===== config.mk =====
export PLATFORM = asap7
export DESIGN_NAME = scale_engine_fsm_flat
export DESIGN_NICKNAME = d
export VERILOG_FILES = /design/src/rtl/scale_engine_fsm_if.sv /design/src/rtl/scale_engine_fsm.sv /design/src/flat_wrapper.sv
export SDC_FILE = /design/constraint.sdc
export NUM_CORES = 1
export LEC_CHECK = 0
export BUFFER_PORTS_ARGS = -buffer_cell BUFx2_ASAP7_75t_R
export CAP_MARGIN = 0
export CORE_MARGIN = 0.5
export CORE_UTILIZATION = 56
export CORNER = TC
export CTS_CLUSTER_SIZE = 16
export DETAILED_ROUTE_END_ITERATION = 10
export HOLD_SLACK_MARGIN = 10.0
export PLACE_DENSITY_LB_ADDON = 0.2
export SYNTH_ARGS = -nofsm -noshare
export SYNTH_HDL_FRONTEND = slang
export SYNTH_SLANG_ARGS = --single-unit

===== constraint.sdc =====
# times in ps, capacitances in fF
create_clock -name clk -period 1130 [get_ports clk]
set_input_delay 113 -clock clk [delete_from_list [all_inputs] [get_ports clk]]
set_output_delay 113 -clock clk [all_outputs]
set_load 2 [all_outputs]

===== src/rtl/scale_engine_fsm_if.sv =====
// scale_engine_fsm_if: source RAM read port and framebuffer write port of the scaling engine
interface scale_engine_fsm_if #(
  parameter int SRC_AW = 15,
  parameter int DST_AW = 19,
  parameter int PIX_W  = 8
);
  logic [SRC_AW-1:0] src_addr;
  logic [PIX_W-1:0]  src_rdata;
  logic [DST_AW-1:0] dst_addr;
  logic [PIX_W-1:0]  dst_wdata;
  logic              dst_we;
  logic              dst_ready;
  modport master (output src_addr, dst_addr, dst_wdata, dst_we, input src_rdata, dst_ready);
  modport slave  (input src_addr, dst_addr, dst_wdata, dst_we, output src_rdata, dst_ready);
endinterface


===== src/rtl/scale_engine_fsm.sv =====
// scale_engine_fsm: walks the destination frame, resampling the source image by zoom/algorithm into the framebuffer
module scale_engine_fsm #(
  parameter int SRC_W  = 160,
  parameter int SRC_H  = 120,
  parameter int DST_W  = 640,
  parameter int DST_H  = 480,
  parameter int SRC_AW = 15,
  parameter int DST_AW = 19,
  parameter int PIX_W  = 8
) (
  input  logic                      clk,
  input  logic                      reset,
  input  logic                      start_pulse_in,
  input  logic [1:0]                algorithm_select_in,
  input  logic [2:0]                zoom_level_in,
  output logic                      processing_done_out,
  output logic                      busy_out,
  scale_engine_fsm_if.master        bus
);
  localparam int CW = 16;
  localparam logic [CW-1:0] SW0 = CW'(SRC_W);
  localparam logic [CW-1:0] SH0 = CW'(SRC_H);
  localparam logic [CW-1:0] XL  = CW'(DST_W - 1);
  localparam logic [CW-1:0] YL  = CW'(DST_H - 1);
  typedef enum logic [2:0] {IDLE, SETUP, READ, ACC, WRITE, ADVANCE, DONE} state_t;
  state_t state, nxt;
  logic zin, avg, acc_en, last, wrap, fin, in0, in_next;
  logic [1:0] k, i, j, fm1, ni, nj;
  logic [2:0] sft;
  logic [CW-1:0] x, y, nx, ny, sw, sh;
  logic [11:0] sum, tot;
  logic [SRC_AW-1:0] src_addr;
  logic [DST_AW-1:0] dst_addr;
  logic [PIX_W-1:0] dst_wdata;

  function automatic logic [SRC_AW-1:0] saddr(input logic [CW-1:0] px, py, input logic [1:0] pi, pj);
    logic [CW-1:0] bx, by;
    bx = (zin ? px >> k : px << k) + CW'(pi);
    by = (zin ? py >> k : py << k) + CW'(pj);
    return SRC_AW'(by) * SRC_AW'(SRC_W) + SRC_AW'(bx);
  endfunction

  assign fm1     = (2'd1 << k) - 2'd1;
  assign last    = !avg || (i == fm1 && j == fm1);
  assign ni      = i == fm1 ? 2'd0 : i + 2'd1;
  assign nj      = i == fm1 ? j + 2'd1 : j;
  assign wrap    = x == XL;
  assign fin     = wrap && y == YL;
  assign nx      = wrap ? '0 : x + CW'(1);
  assign ny      = wrap ? y + CW'(1) : y;
  assign sw      = zin ? SW0 << k : SW0 >> k;
  assign sh      = zin ? SH0 << k : SH0 >> k;
  assign in0     = sw != '0 && sh != '0;
  assign in_next = nx < sw && ny < sh;
  // block average divides by f*f = 2^(2k); single reads pass through unshifted
  assign sft     = avg ? {k, 1'b0} : 3'd0;
  assign tot     = sum + 12'(bus.src_rdata);
  assign bus.src_addr  = src_addr;
  assign bus.dst_addr  = dst_addr;
  assign bus.dst_wdata = dst_wdata;

  always_ff @(posedge clk or posedge reset)
    if (reset) state <= IDLE;
    else state <= nxt;

  always_comb begin
    nxt = state;
    case (state)
      IDLE:    nxt = start_pulse_in ? SETUP : IDLE;
      SETUP:   nxt = in0 ? READ : WRITE;
      READ:    nxt = last ? ACC : READ;
      ACC:     nxt = WRITE;
      WRITE:   nxt = bus.dst_ready ? ADVANCE : WRITE;
      ADVANCE: nxt = fin ? DONE : in_next ? READ : WRITE;
      DONE:    nxt = start_pulse_in ? SETUP : DONE;
      default: nxt = IDLE;
    endcase
    processing_done_out = state == DONE;
    busy_out            = state != IDLE && state != DONE;
    bus.dst_we          = state == WRITE;
  end

  always_ff @(posedge clk or posedge reset)
    if (reset) begin
      zin       <= 1'b0;
      avg       <= 1'b0;
      k         <= '0;
      x         <= '0;
      y         <= '0;
      i         <= '0;
      j         <= '0;
      sum       <= '0;
      acc_en    <= 1'b0;
      src_addr  <= '0;
      dst_addr  <= '0;
      dst_wdata <= '0;
    end else case (state)
      IDLE, DONE: if (start_pulse_in) begin
        zin <= zoom_level_in >= 3'd2;
        avg <= zoom_level_in < 3'd2 && algorithm_select_in == 2'b01;
        k   <= (zoom_level_in == 3'd0 || zoom_level_in == 3'd4) ? 2'd2 :
               (zoom_level_in == 3'd1 || zoom_level_in == 3'd3) ? 2'd1 : 2'd0;
        x   <= '0;
        y   <= '0;
      end
      SETUP: begin
        i         <= '0;
        j         <= '0;
        sum       <= '0;
        acc_en    <= 1'b0;
        dst_addr  <= '0;
        dst_wdata <= '0;
        src_addr  <= saddr('0, '0, 2'd0, 2'd0);
      end
      READ: begin
        // data of the previous cycle's address arrives now; the first cycle has none yet
        acc_en <= 1'b1;
        if (acc_en) sum <= tot;
        if (!last) begin
          i        <= ni;
          j        <= nj;
          src_addr <= saddr(x, y, ni, nj);
        end
      end
      ACC: dst_wdata <= PIX_W'(tot >> sft);
      ADVANCE: if (!fin) begin
        x         <= nx;
        y         <= ny;
        dst_addr  <= dst_addr + DST_AW'(1);
        i         <= '0;
        j         <= '0;
        sum       <= '0;
        acc_en    <= 1'b0;
        dst_wdata <= '0;
        if (in_next) src_addr <= saddr(nx, ny, 2'd0, 2'd0);
      end
      default: ;
    endcase
endmodule

===== src/flat_wrapper.sv =====
// flat-port wrapper written by rule: the top's interface ports become plain ports
module scale_engine_fsm_flat 
#(
  parameter int SRC_W  = 160,
  parameter int SRC_H  = 120,
  parameter int DST_W  = 640,
  parameter int DST_H  = 480,
  parameter int SRC_AW = 15,
  parameter int DST_AW = 19,
  parameter int PIX_W  = 8
)
  (clk, reset, start_pulse_in, algorithm_select_in, zoom_level_in, processing_done_out, busy_out, bus_src_addr, bus_dst_addr, bus_dst_wdata, bus_dst_we, bus_src_rdata, bus_dst_ready);
  scale_engine_fsm_if #(.SRC_AW(SRC_AW), .DST_AW(DST_AW), .PIX_W(PIX_W)) bus_i ();
  input  logic clk;
  input  logic reset;
  input  logic start_pulse_in;
  input  logic [1:0] algorithm_select_in;
  input  logic [2:0] zoom_level_in;
  output logic processing_done_out;
  output logic busy_out;
  output wire logic [$bits(bus_i.src_addr)-1:0] bus_src_addr;
  output wire logic [$bits(bus_i.dst_addr)-1:0] bus_dst_addr;
  output wire logic [$bits(bus_i.dst_wdata)-1:0] bus_dst_wdata;
  output wire logic [$bits(bus_i.dst_we)-1:0] bus_dst_we;
  input wire logic [$bits(bus_i.src_rdata)-1:0] bus_src_rdata;
  input wire logic [$bits(bus_i.dst_ready)-1:0] bus_dst_ready;
  assign bus_src_addr = bus_i.src_addr;
  assign bus_dst_addr = bus_i.dst_addr;
  assign bus_dst_wdata = bus_i.dst_wdata;
  assign bus_dst_we = bus_i.dst_we;
  assign bus_i.src_rdata = bus_src_rdata;
  assign bus_i.dst_ready = bus_dst_ready;
  scale_engine_fsm #(.SRC_W(SRC_W), .SRC_H(SRC_H), .DST_W(DST_W), .DST_H(DST_H), .SRC_AW(SRC_AW), .DST_AW(DST_AW), .PIX_W(PIX_W)) u_core (.clk(clk), .reset(reset), .start_pulse_in(start_pulse_in), .algorithm_select_in(algorithm_select_in), .zoom_level_in(zoom_level_in), .processing_done_out(processing_done_out), .busy_out(busy_out), .bus(bus_i));
endmodule

# Yosys cells after proc, flatten, opt, wreduce, memory -nomap -nowiden
# Index checks and enable logic that the tools add are counted.
dict set report word_totals {
  inputBits 17
  regBits 98
  output_inout_bits 45
  word_cells 141
}
dict set report classes {
  add_sub_neg 12
  n_lt_le_gt_ge 4
  reduce_logical 28
  eq_ne 20
  multipliers 3
  mux 45
  shift 16
}
# cell n
set ops {}
lappend ops {{$mux W15} 8}
lappend ops {{$mux W16} 7}
lappend ops {{$pmux W16 S2} 2}
lappend ops {{$shl A16 B2 Y15} 4}
lappend ops {{$shr A16 B2 Y15} 4}
lappend ops {{$add A15 B15 Y15} 3}
lappend ops {{$mul A15 B3 Y10 const B} 3}
lappend ops {{$pmux W15 S3} 1}
lappend ops {{$pmux W19 S2} 1}
lappend ops {{$pmux W12 S3} 1}
lappend ops {{$add A16 B1 Y16 const B} 2}
lappend ops {{$lt A16 B16 Y1} 2}
lappend ops {{$reduce_bool A16 Y1} 2}
lappend ops {{$add A15 B2 Y15} 2}
lappend ops {{$mux W12} 2}
lappend ops {{$pmux W8 S3} 1}
lappend ops {{$pmux W3 S7} 1}
lappend ops {{$add A19 B1 Y19 const B} 1}
lappend ops {{$mux W19} 1}
lappend ops {{$eq A16 B10 Y1 const B} 1}
lappend ops {{$eq A16 B9 Y1 const B} 1}
lappend ops {{$shl A7 B2 Y16 const A} 1}
lappend ops {{$shl A8 B2 Y16 const A} 1}
lappend ops {{$shr A7 B2 Y16 const A} 1}
lappend ops {{34 further kinds} 75}

# Longest topological paths before layout
# Gate-level depths: netlist of the first run.
dict set report depth {
  ltp_word 9
  depth_mapped 30
  ltp_nobuf 24
}

# Worst setup path after synthesis of the first run
# No wires, ideal clock.
dict set report synth_path {
  path_type {reg2reg}
  start {register u_core.k[0]}
  end {register u_core.src_addr[13] (netlist: u_core.bus.src_addr[13])}
  period_less_slack_ps 971.6
  setup_slack_ps 158.4
  required_time_ps 1101.5
  setup_time_ps 28.5
  arrival_ps 943.1
  path_stages_with_launch 28
  path_buffers 9
  path_cell_list {DFFASRHQNx1 BUFx2 BUFx2 BUFx2 BUFx2 BUFx2 BUFx2 BUFx2 BUFx2 BUFx2 OA211x2 AO21x1 AO21x1 FAx1 INVx1 AND3x1 NOR2x1 AND2x2 FAx1 FAx1 INVx1 FAx1 FAx1 FAx1 XNOR2x2 XNOR2x2 AOI21x1 AOI22x1}
}
dict set report synth_via {
  elab_chain_cells 9
  word_cells_on_any_way 47
  cone_classes {add/sub: 6; mul: 3; order compare: 2; eq/ne: 4; shift: 15; mux: 13; reduce/logical: 4}
}
# item line
set synth_rtl {}
lappend synth_rtl {{from (decl)} scale_engine_fsm.sv:28} ;# logic [1:0] k, i, j, fm1, ni, nj;
lappend synth_rtl {{from (signal assigned)} scale_engine_fsm.sv:101} ;# k <= (zoom_level_in == 3'd0 || zoom_level_in == 3'd4) ? 2'd2 :
lappend synth_rtl {{$shl A1 B2 Y2} scale_engine_fsm.sv:43} ;# assign fm1 = (2'd1 << k) - 2'd1;
lappend synth_rtl {{$sub A2 B1 Y2} scale_engine_fsm.sv:43}
lappend synth_rtl {{$eq A2 B2 Y1} {scale_engine_fsm.sv:44, scale_engine_fsm.sv:45, scale_engine_fsm.sv:46}}
lappend synth_rtl {{$mux W2} scale_engine_fsm.sv:46} ;# assign nj = i == fm1 ? j + 2'd1 : j;
lappend synth_rtl {{$add A15 B2 Y15} scale_engine_fsm.sv:39} ;# by = (zin ? py >> k : py << k) + CW'(pj);
lappend synth_rtl {{$mul A15 B3 Y10} scale_engine_fsm.sv:40} ;# return SRC_AW'(by) * SRC_AW'(SRC_W) + SRC_AW'(bx);
lappend synth_rtl {{$add A15 B15 Y15} scale_engine_fsm.sv:40}
lappend synth_rtl {{$mux W15} scale_engine_fsm.sv:119} ;# if (!last) begin
lappend synth_rtl {{$pmux W15 S3} scale_engine_fsm.sv:97} ;# end else case (state)
lappend synth_rtl {{to (signal assigned)} scale_engine_fsm.sv:113} ;# src_addr <= saddr('0, '0, 2'd0, 2'd0);
lappend synth_rtl {{to (signal assigned)} scale_engine_fsm.sv:122} ;# src_addr <= saddr(x, y, ni, nj);
lappend synth_rtl {{to (signal assigned)} scale_engine_fsm.sv:135} ;# if (in_next) src_addr <= saddr(nx, ny, 2'd0, 2'd0);
lappend synth_rtl {{to (decl)} scale_engine_fsm.sv:32} ;# logic [SRC_AW-1:0] src_addr;
# Several ways; a longest one is shown, not always the timed one. The select of a mux whose other input is x is not followed.
# A chain may end at the register's enable or synchronous reset.

# Worst setup path in the final report of the first run
dict set report layout_path {
  start {register u_core.zin}
  end {register u_core.src_addr[13] (netlist: u_core.bus.src_addr[13])}
}
dict set report layout_via {
  elab_chain_cells 6
  word_cells_on_any_way 24
  cone_classes {add/sub: 5; mul: 3; order compare: 2; eq/ne: 1; mux: 11; reduce/logical: 2}
}
# item line
set layout_rtl {}
lappend layout_rtl {{from (decl)} scale_engine_fsm.sv:27} ;# logic zin, avg, acc_en, last, wrap, fin, in0, in_next;
lappend layout_rtl {{from (signal assigned)} scale_engine_fsm.sv:85} ;# zin <= 1'b0;
lappend layout_rtl {{from (signal assigned)} scale_engine_fsm.sv:99} ;# zin <= zoom_level_in >= 3'd2;
lappend layout_rtl {{$mux W15} scale_engine_fsm.sv:39}
lappend layout_rtl {{$add A15 B2 Y15 / $mul A15 B3 Y10 (equally long branches)} {scale_engine_fsm.sv:39, scale_engine_fsm.sv:40}}
lappend layout_rtl {{$mul A15 B3 Y10 / $add A15 B15 Y15 (equally long branches)} scale_engine_fsm.sv:40}
lappend layout_rtl {{$add A15 B15 Y15 / $mux W15 (equally long branches)} {scale_engine_fsm.sv:40, scale_engine_fsm.sv:135}}
lappend layout_rtl {{$mux W15 (on tied branches)} {scale_engine_fsm.sv:119, scale_engine_fsm.sv:126}}
lappend layout_rtl {{$pmux W15 S3} scale_engine_fsm.sv:97}
# Several ways; a longest one is shown, not always the timed one. The select of a mux whose other input is x is not followed.

==> flow_summary_export.csv, run 1 <==
group,metric,value,unit
critical_path,crit_start,"u_core.zin",
critical_path,crit_path_frequent_cell,"FAx1",
final_layout,multi_input_area,116.0,sq um
worst_hold_path,min_from,"u_core.sum[3]",
critical_path,r2r-start,"u_core.zin",
critical_path,path_class,"reg -> reg",
critical_path,critical_path_buf_inv_count,3,
critical_path,worstPathCellList,"BUFx3 > OR2x2 > OAI22x1 > AO21x1 > AND2x2 > FAx1 > INVx1 > AND3x1 > NOR2x1 > AND2x2 > FAx1 > FAx1 > INVx1 > FAx1 > FAx1 > FAx1 > XNOR2x2 > XNOR2x2 > AOI21x1 > AOI22x1",
yosys,synth_ff_type,"DFFASRHQNx1",
critical_path,cp_top_family,"adder cells",
drt,wl_m4,544,um
clock_network,holdBufCountCts,0,
timing,fin_crit_sh,0.7903,
clock_network,cts.sinks,98,
grt,grtUsageTotal,0.1412,
clock_network,clk_path_buf_depth,2,
grt,grt_pass1_wl,6.138,mm
critical_path,crit_path_max_fanout,39,
clock_network,path_clk_slew,33,ps
final_layout,regArea,37.15,sq um
drt,route.vias.total,13650,
power,power.leakage,141.1,nW
clock_network,cts_setup_buffers,0,
floorplan,core_region_area,293.0,sq um
clock_network,tritoncts,"done",
critical_path,crit_path_end_kind,"flip-flop",
yosys,yosysTopAreaCell,"DFFASRHQNx1",
timing,relSlewSlack,0.1680,
drt,first_iter_violations,444,
grt,gr-total-overflow,0,
drt,vias_per_cell,8.563,
yosys,async_flop_share,1.000,
clock_network,ctsRootBufferMaster,"BUFx4",
final_layout,final_nets,1502,
drt,drc,0,
timing,finalCriticalPeriod,893.1,ps
yosys,ys_top_cells_by_area,"DFFASRHQNx1 22%, NAND2x1 6.2%, AO21x1 6.1%",
yosys,yosysWarnings,1,
timing,finalMaxSlewViolations,0,
critical_path,slowest_stage,"DFFASRHQNx1",
clock_network,cts-resized-gates,0,
floorplan,start_util,0.5712,
grt,grt_pass1_vias,11640,
yosys,synth_top_area_share,0.2220,
floorplan,die_x,18.29,um
timing,setup_violations,0,
drt,wl_m2,1.486,mm
floorplan,io_pins,62,
timing,whs,55.89,ps
placement,port_buffers,61,
critical_path,required,1180,ps
floorplan,num_rows,63,
final_layout,diodes,0,
grt,grt_max_degree,73,
placement,hpwl,3.051,mm
power,irDropWorstVdd,1.859,mV
floorplan,die_y,18.29,um
power,power,0.9672,mW
clock_network,h-tree-depth,3,
yosys,synth.cell_area,167.4,sq um
critical_path,worstPathArrival,943,ps
yosys,synth_most_common_cell,"INVx1",
drt,routedWlPerCell,2.508,um
clock_network,cts_buffers,9,
timing,setup_tns,0,ps
drt,m3_length,1.919,mm
yosys,synthCells,1390,
drt,route.final.wire_length,3.997,mm
final_layout,drive_above_1_share,0.3168,
yosys,ys_types,44,
power,power_density,5531,nW/um^2
yosys,synth_area_per_cell,0.1204,sq um
critical_path,start_kind,"flip-flop",
yosys,yosysSeqAreaShare,0.2220,
flow_run,maxCapViolCount,0,
yosys,synth-seq-cells,98,
yosys,synth_common_cells,"138 x INVx1, 118 x NAND2x1, 117 x AO21x1",
drt,drtAntennaViolNets,0,
final_layout,fillCellCount,1676,
timing,worst_slew_pin_slew,266.2,ps
floorplan,die-area,334.4,sq um
timing,hold_violations,0,
clock_network,worstSkewPairLatency,71,ps
timing,skew,6.798,ps
worst_hold_path,hold_class,"reg -> reg",
timing,fmax,1120,MHz
placement,gp_congestion,0.6075,
final_layout,area_delta_synth_final,4.487,%
critical_path,slowest_delay,135,ps
timing,rsz0062_at_grt,"false",
status,status,"finished, final reports clean",
drt,first_pass_iters,5,
flip-flops by register name, summed over array words and instances (netlist names), 2 cells and up:
name / count
u_core.state: 3
u_core.i: 2
u_core.bus.src_addr: 15
u_core.sum: 12
u_core.k: 2
u_core.bus.dst_wdata: 8
u_core.j: 2
u_core.x: 16
u_core.bus.dst_addr: 19
u_core.y: 16
worst reg2reg max path, stage delays in order (launching register included):
cell and delay, ps:
DFFASRHQNx1 135, BUFx3 85, OR2x2 50, OAI22x1 12, AO21x1 30, AND2x2 24, FAx1 75, INVx1 45
AND3x1 46, NOR2x1 21, AND2x2 25, FAx1 61, FAx1 34, INVx1 21, FAx1 35, FAx1 38
FAx1 34, XNOR2x2 43, XNOR2x2 29, AOI21x1 11, AOI22x1 21
through the flow:
| step | cells | setup slack, ps | util | instance area, sq um |
|---|---|---|---|---|
| final | 1594 | 236.9 | 0.5968 | 174.9 |
| after global routing | 1594 | 206.2 | 0.5968 | 174.9 |
| after CTS | 1594 | 242.3 | 0.5968 | 174.9 |
| after detailed placement | 1578 | 246.3 | 0.5892 | 172.6 |
| after floorplan | 1487 | 158.4 | - | 171.6 |
| after global placement | 1578 | 261.5 | 0.5892 | 172.6 |
cells by family after synthesis:
kind of cell | Yosys count | share of synthesized area
other | 1 | 0.0002613
buffers and inverters | 245 | 0.08476
AOI/OAI and AO/OA | 446 | 0.3075
adders and majority gates | 40 | 0.04094
and+or+nand+nor | 479 | 0.2665
xor gates and xnor gates | 81 | 0.07806
DFF | 98 | 0.2220
metal layers:
| metal | vias to the layer above | GRT usage | share of wire |
|---|---|---|---|
| M4 | 63 | 0.04229 | 0.14 |
| M3 | 1072 | 0.2755 | 0.48 |
| M5 | 0 | 0.01830 | 0.012 |
| M2 | 7593 | 0.3543 | 0.37 |
| M1 | 4921 | - | - |
| M6 | 0 | 0 | 0 |
| M7 | - | 0 | 0 |
area by class of cell:
type                            instances  share of cell area
Inverter                              138             0.03477
Tie cell                               98             0.02451
Sequential cell                        98              0.2124
Clock inverter                          6            0.006336
Tap cell                              126             0.02101
Clock buffer                           10            0.006420
Multi-Input combinational cell       1046              0.6632
Timing Repair Buffer                   72             0.03127
power by group:
part	internal, mW	leakage (nW)	switching (mW)
registers	0.107	14.7	0.0292
clock network	0.0219	2.25	0.0404
logic	0.364	124	0.405
total	0.493	141	0.474
cell usage in the layout (no fill, tap or decap), types with 10 or more instances in the layout:
cell and count:
OR5x1 10, AND2x2 77, NOR3x1 11, AND4x1 20
XOR2x2 13, AOI211x1 10, AOI21x1 16, BUFx2 61
FAx1 22, NAND2x1 118, MAJx2 18, AND3x1 47
AO221x1 13, OR2x2 43, OAI22x1 40, AO32x1 35
AO22x1 13, DFFASRHQNx1 98, TIEHIx1 98, NOR2x1 44
OAI21x1 36, OR4x1 23, BUFx3 10, OA211x2 52
INVx1 136, AO21x1 117, OR3x1 69, XNOR2x2 63
OA21x2 85
worst paths after layout:
path / to / slack, ps / cells after the start
setup / recovery: u_core.bus.src_addr[13] / 237 / 20
hold / removal: u_core.sum[3] / 56 / 1
setup reg to reg: u_core.bus.src_addr[13] / 237 / 20
hold reg to reg: u_core.sum[3] / 56 / 1
max in group asynchronous: u_core.bus.dst_addr[14] / 918 / 3
min in group asynchronous: u_core.x[9] / 64 / 2
Power figures use the tool's default switching activity.
==> inputs of run 2 (changes only) <==
- clock period: 1130 -> 910 ps (I/O delays scaled with it)
==> flow_summary_export.csv, run 2 (same netlist as run 1, synthesis figures left out) <==
group,metric,value,unit
floorplan,die_x,18.29,um
power,irDropWorstVdd,2.737,mV
floorplan,num_rows,63,
timing,setup_violations,0,
clock_network,cts-resized-gates,0,
final_layout,fillCellCount,1643,
final_layout,final_cell_mix,"136 x INVx1, 118 x NAND2x1, 117 x AO21x1, 98 x DFFASRHQNx1, 98 x TIEHIx1",
timing,fin_crit_sh,0.9322,
timing,finalMaxSlewViolations,0,
clock_network,cts_buffers,9,
floorplan,die-area,334.4,sq um
clock_network,ctsRootBufferMaster,"BUFx4",
power,power_density,6865,nW/um^2
flow_run,maxCapViolCount,0,
placement,port_buffers,61,
placement,hpwl,3.109,mm
drt,wl_m4,550,um
floorplan,core_region_area,293.0,sq um
floorplan,start_util,0.5712,
final_layout,regArea,37.15,sq um
critical_path,path_class,"reg -> reg",
floorplan,io_pins,62,
clock_network,worstSkewPairLatency,72,ps
grt,grt_max_degree,60,
floorplan,die_y,18.29,um
timing,rsz0062_at_grt,"false",
critical_path,worstPathArrival,902,ps
final_layout,diodes,0,
drt,first_iter_violations,553,
timing,fmax,1179,MHz
critical_path,critical_path_buf_inv_count,3,
critical_path,crit_path_end_kind,"flip-flop",
clock_network,tritoncts,"done",
clock_network,cts_setup_buffers,0,
worst_hold_path,hold_class,"in -> reg",
grt,grt_pass1_vias,11760,
critical_path,slowest_stage,"DFFASRHQNx1",
critical_path,crit_path_max_fanout,44,
status,status,"finished, final reports clean",
final_layout,top_regs,"u_core.bus.dst_addr (19), u_core.x (16), u_core.y (16)",
final_layout,area_delta_synth_final,5.497,%
drt,route.final.wire_length,4.144,mm
critical_path,slowest_delay,110,ps
critical_path,cp_top_family,"adder cells",
final_layout,regMostFlops,"u_core.bus.dst_addr",
timing,setup_tns,0,ps
timing,hold_violations,0,
timing,finalCriticalPeriod,848.3,ps
clock_network,path_clk_slew,33,ps
clock_network,cts.sinks,98,
grt,grtUsageTotal,0.1480,
final_layout,final_common_cell,"INVx1",
drt,drc,0,
power,power,1.212,mW
final_layout,multi_input_area,116.1,sq um
placement,gp_congestion,0.6154,
grt,grt_pass1_wl,6.342,mm
final_layout,drive_above_1_share,0.3243,
drt,m3_length,2.039,mm
clock_network,holdBufCountCts,0,
power,power.leakage,144.1,nW
critical_path,required,964,ps
final_layout,final_nets,1517,
timing,worst_slew_pin_slew,209.0,ps
final_layout,largest_register_ffs,19,
grt,gr-total-overflow,0,
drt,drtAntennaViolNets,0,
drt,wl_m2,1.499,mm
drt,route.vias.total,13800,
drt,vias_per_cell,8.576,
timing,skew,6.603,ps
critical_path,start_kind,"flip-flop",
critical_path,crit_path_frequent_cell,"FAx1",
clock_network,h-tree-depth,3,
timing,relSlewSlack,0.3468,
drt,first_pass_iters,4,
clock_network,clk_path_buf_depth,2,
critical_path,worstPathCellList,"BUFx6f > BUFx3 > NAND2x1 > OA211x2 > NOR3x1 > OR5x1 > AND3x4 > NOR2x1 > AND2x2 > FAx1 > FAx1 > INVx1 > FAx1 > FAx1 > MAJx2 > MAJx2 > XNOR2x2 > AO32x1 > OA21x2",
drt,routedWlPerCell,2.576,um
run 2: per-layer routing:
layer  vias to the layer above  track usage
M1                        4949            -
M2                        7691       0.3747
M3                        1083       0.2957
M4                          74      0.03148
M5                           2      0.01987
M6                           0            0
M7                           -            0
run 2: final timing paths:
| path | startpoint | to | slack (ps) | cells past startpoint |
|---|---|---|---|---|
| worst min register to register | u_core.bus.dst_wdata[1] | u_core.bus.dst_wdata[1] | 55 | 1 |
| worst max register to register | u_core.k[0] | u_core.bus.src_addr[14] | 62 | 19 |
| max in group asynchronous | reset | u_core.x[6] | 721 | 3 |
| worst max-delay path | u_core.k[0] | u_core.bus.src_addr[14] | 62 | 19 |
| worst min-delay path | zoom_level_in[0] | u_core.k[1] | 38 | 3 |
| min in group asynchronous | reset | u_core.state[2] | 45 | 2 |
run 2: through the flow:
step | hold WS (ps) | cell area, sq um | setup slack, ps | utilization | std cells
final | 38.01 | 176.6 | 61.72 | 0.6026 | 1609
after CTS | 35.33 | 176.6 | 75.81 | 0.6026 | 1609
after global routing | 34.14 | 176.6 | 50.23 | 0.6026 | 1609
after floorplan | 55.15 | 171.9 | 2.844 | - | 1487
after detailed placement | 56.91 | 174.2 | 83.95 | 0.5945 | 1593
after global placement | 57.34 | 174.2 | 94.18 | 0.5945 | 1593
run 2: area by class of cell:
| class | instances | area share |
|---|---|---|
| sequential | 98 | 0.2104 |
| inverter | 138 | 0.03443 |
| clock buffer | 10 | 0.006193 |
| timing repair buffer | 87 | 0.03906 |
| tie | 98 | 0.02428 |
| multi-input combinational | 1046 | 0.6576 |
| clock inverter | 6 | 0.007267 |
| tap | 126 | 0.02081 |
run 2: where the power goes:
| group | internal, mW | switching, mW | total (mW) |
|---|---|---|---|
| sequential | 0.132 | 0.0355 | 0.168 |
| clock | 0.0263 | 0.0511 | 0.0773 |
| combinational | 0.454 | 0.513 | 0.967 |
| total | 0.613 | 0.599 | 1.21 |
run 2: worst min-delay path, stage by stage:
cell,delay (ps)
BUFx2,14
OR3x1,16
OAI21x1,7
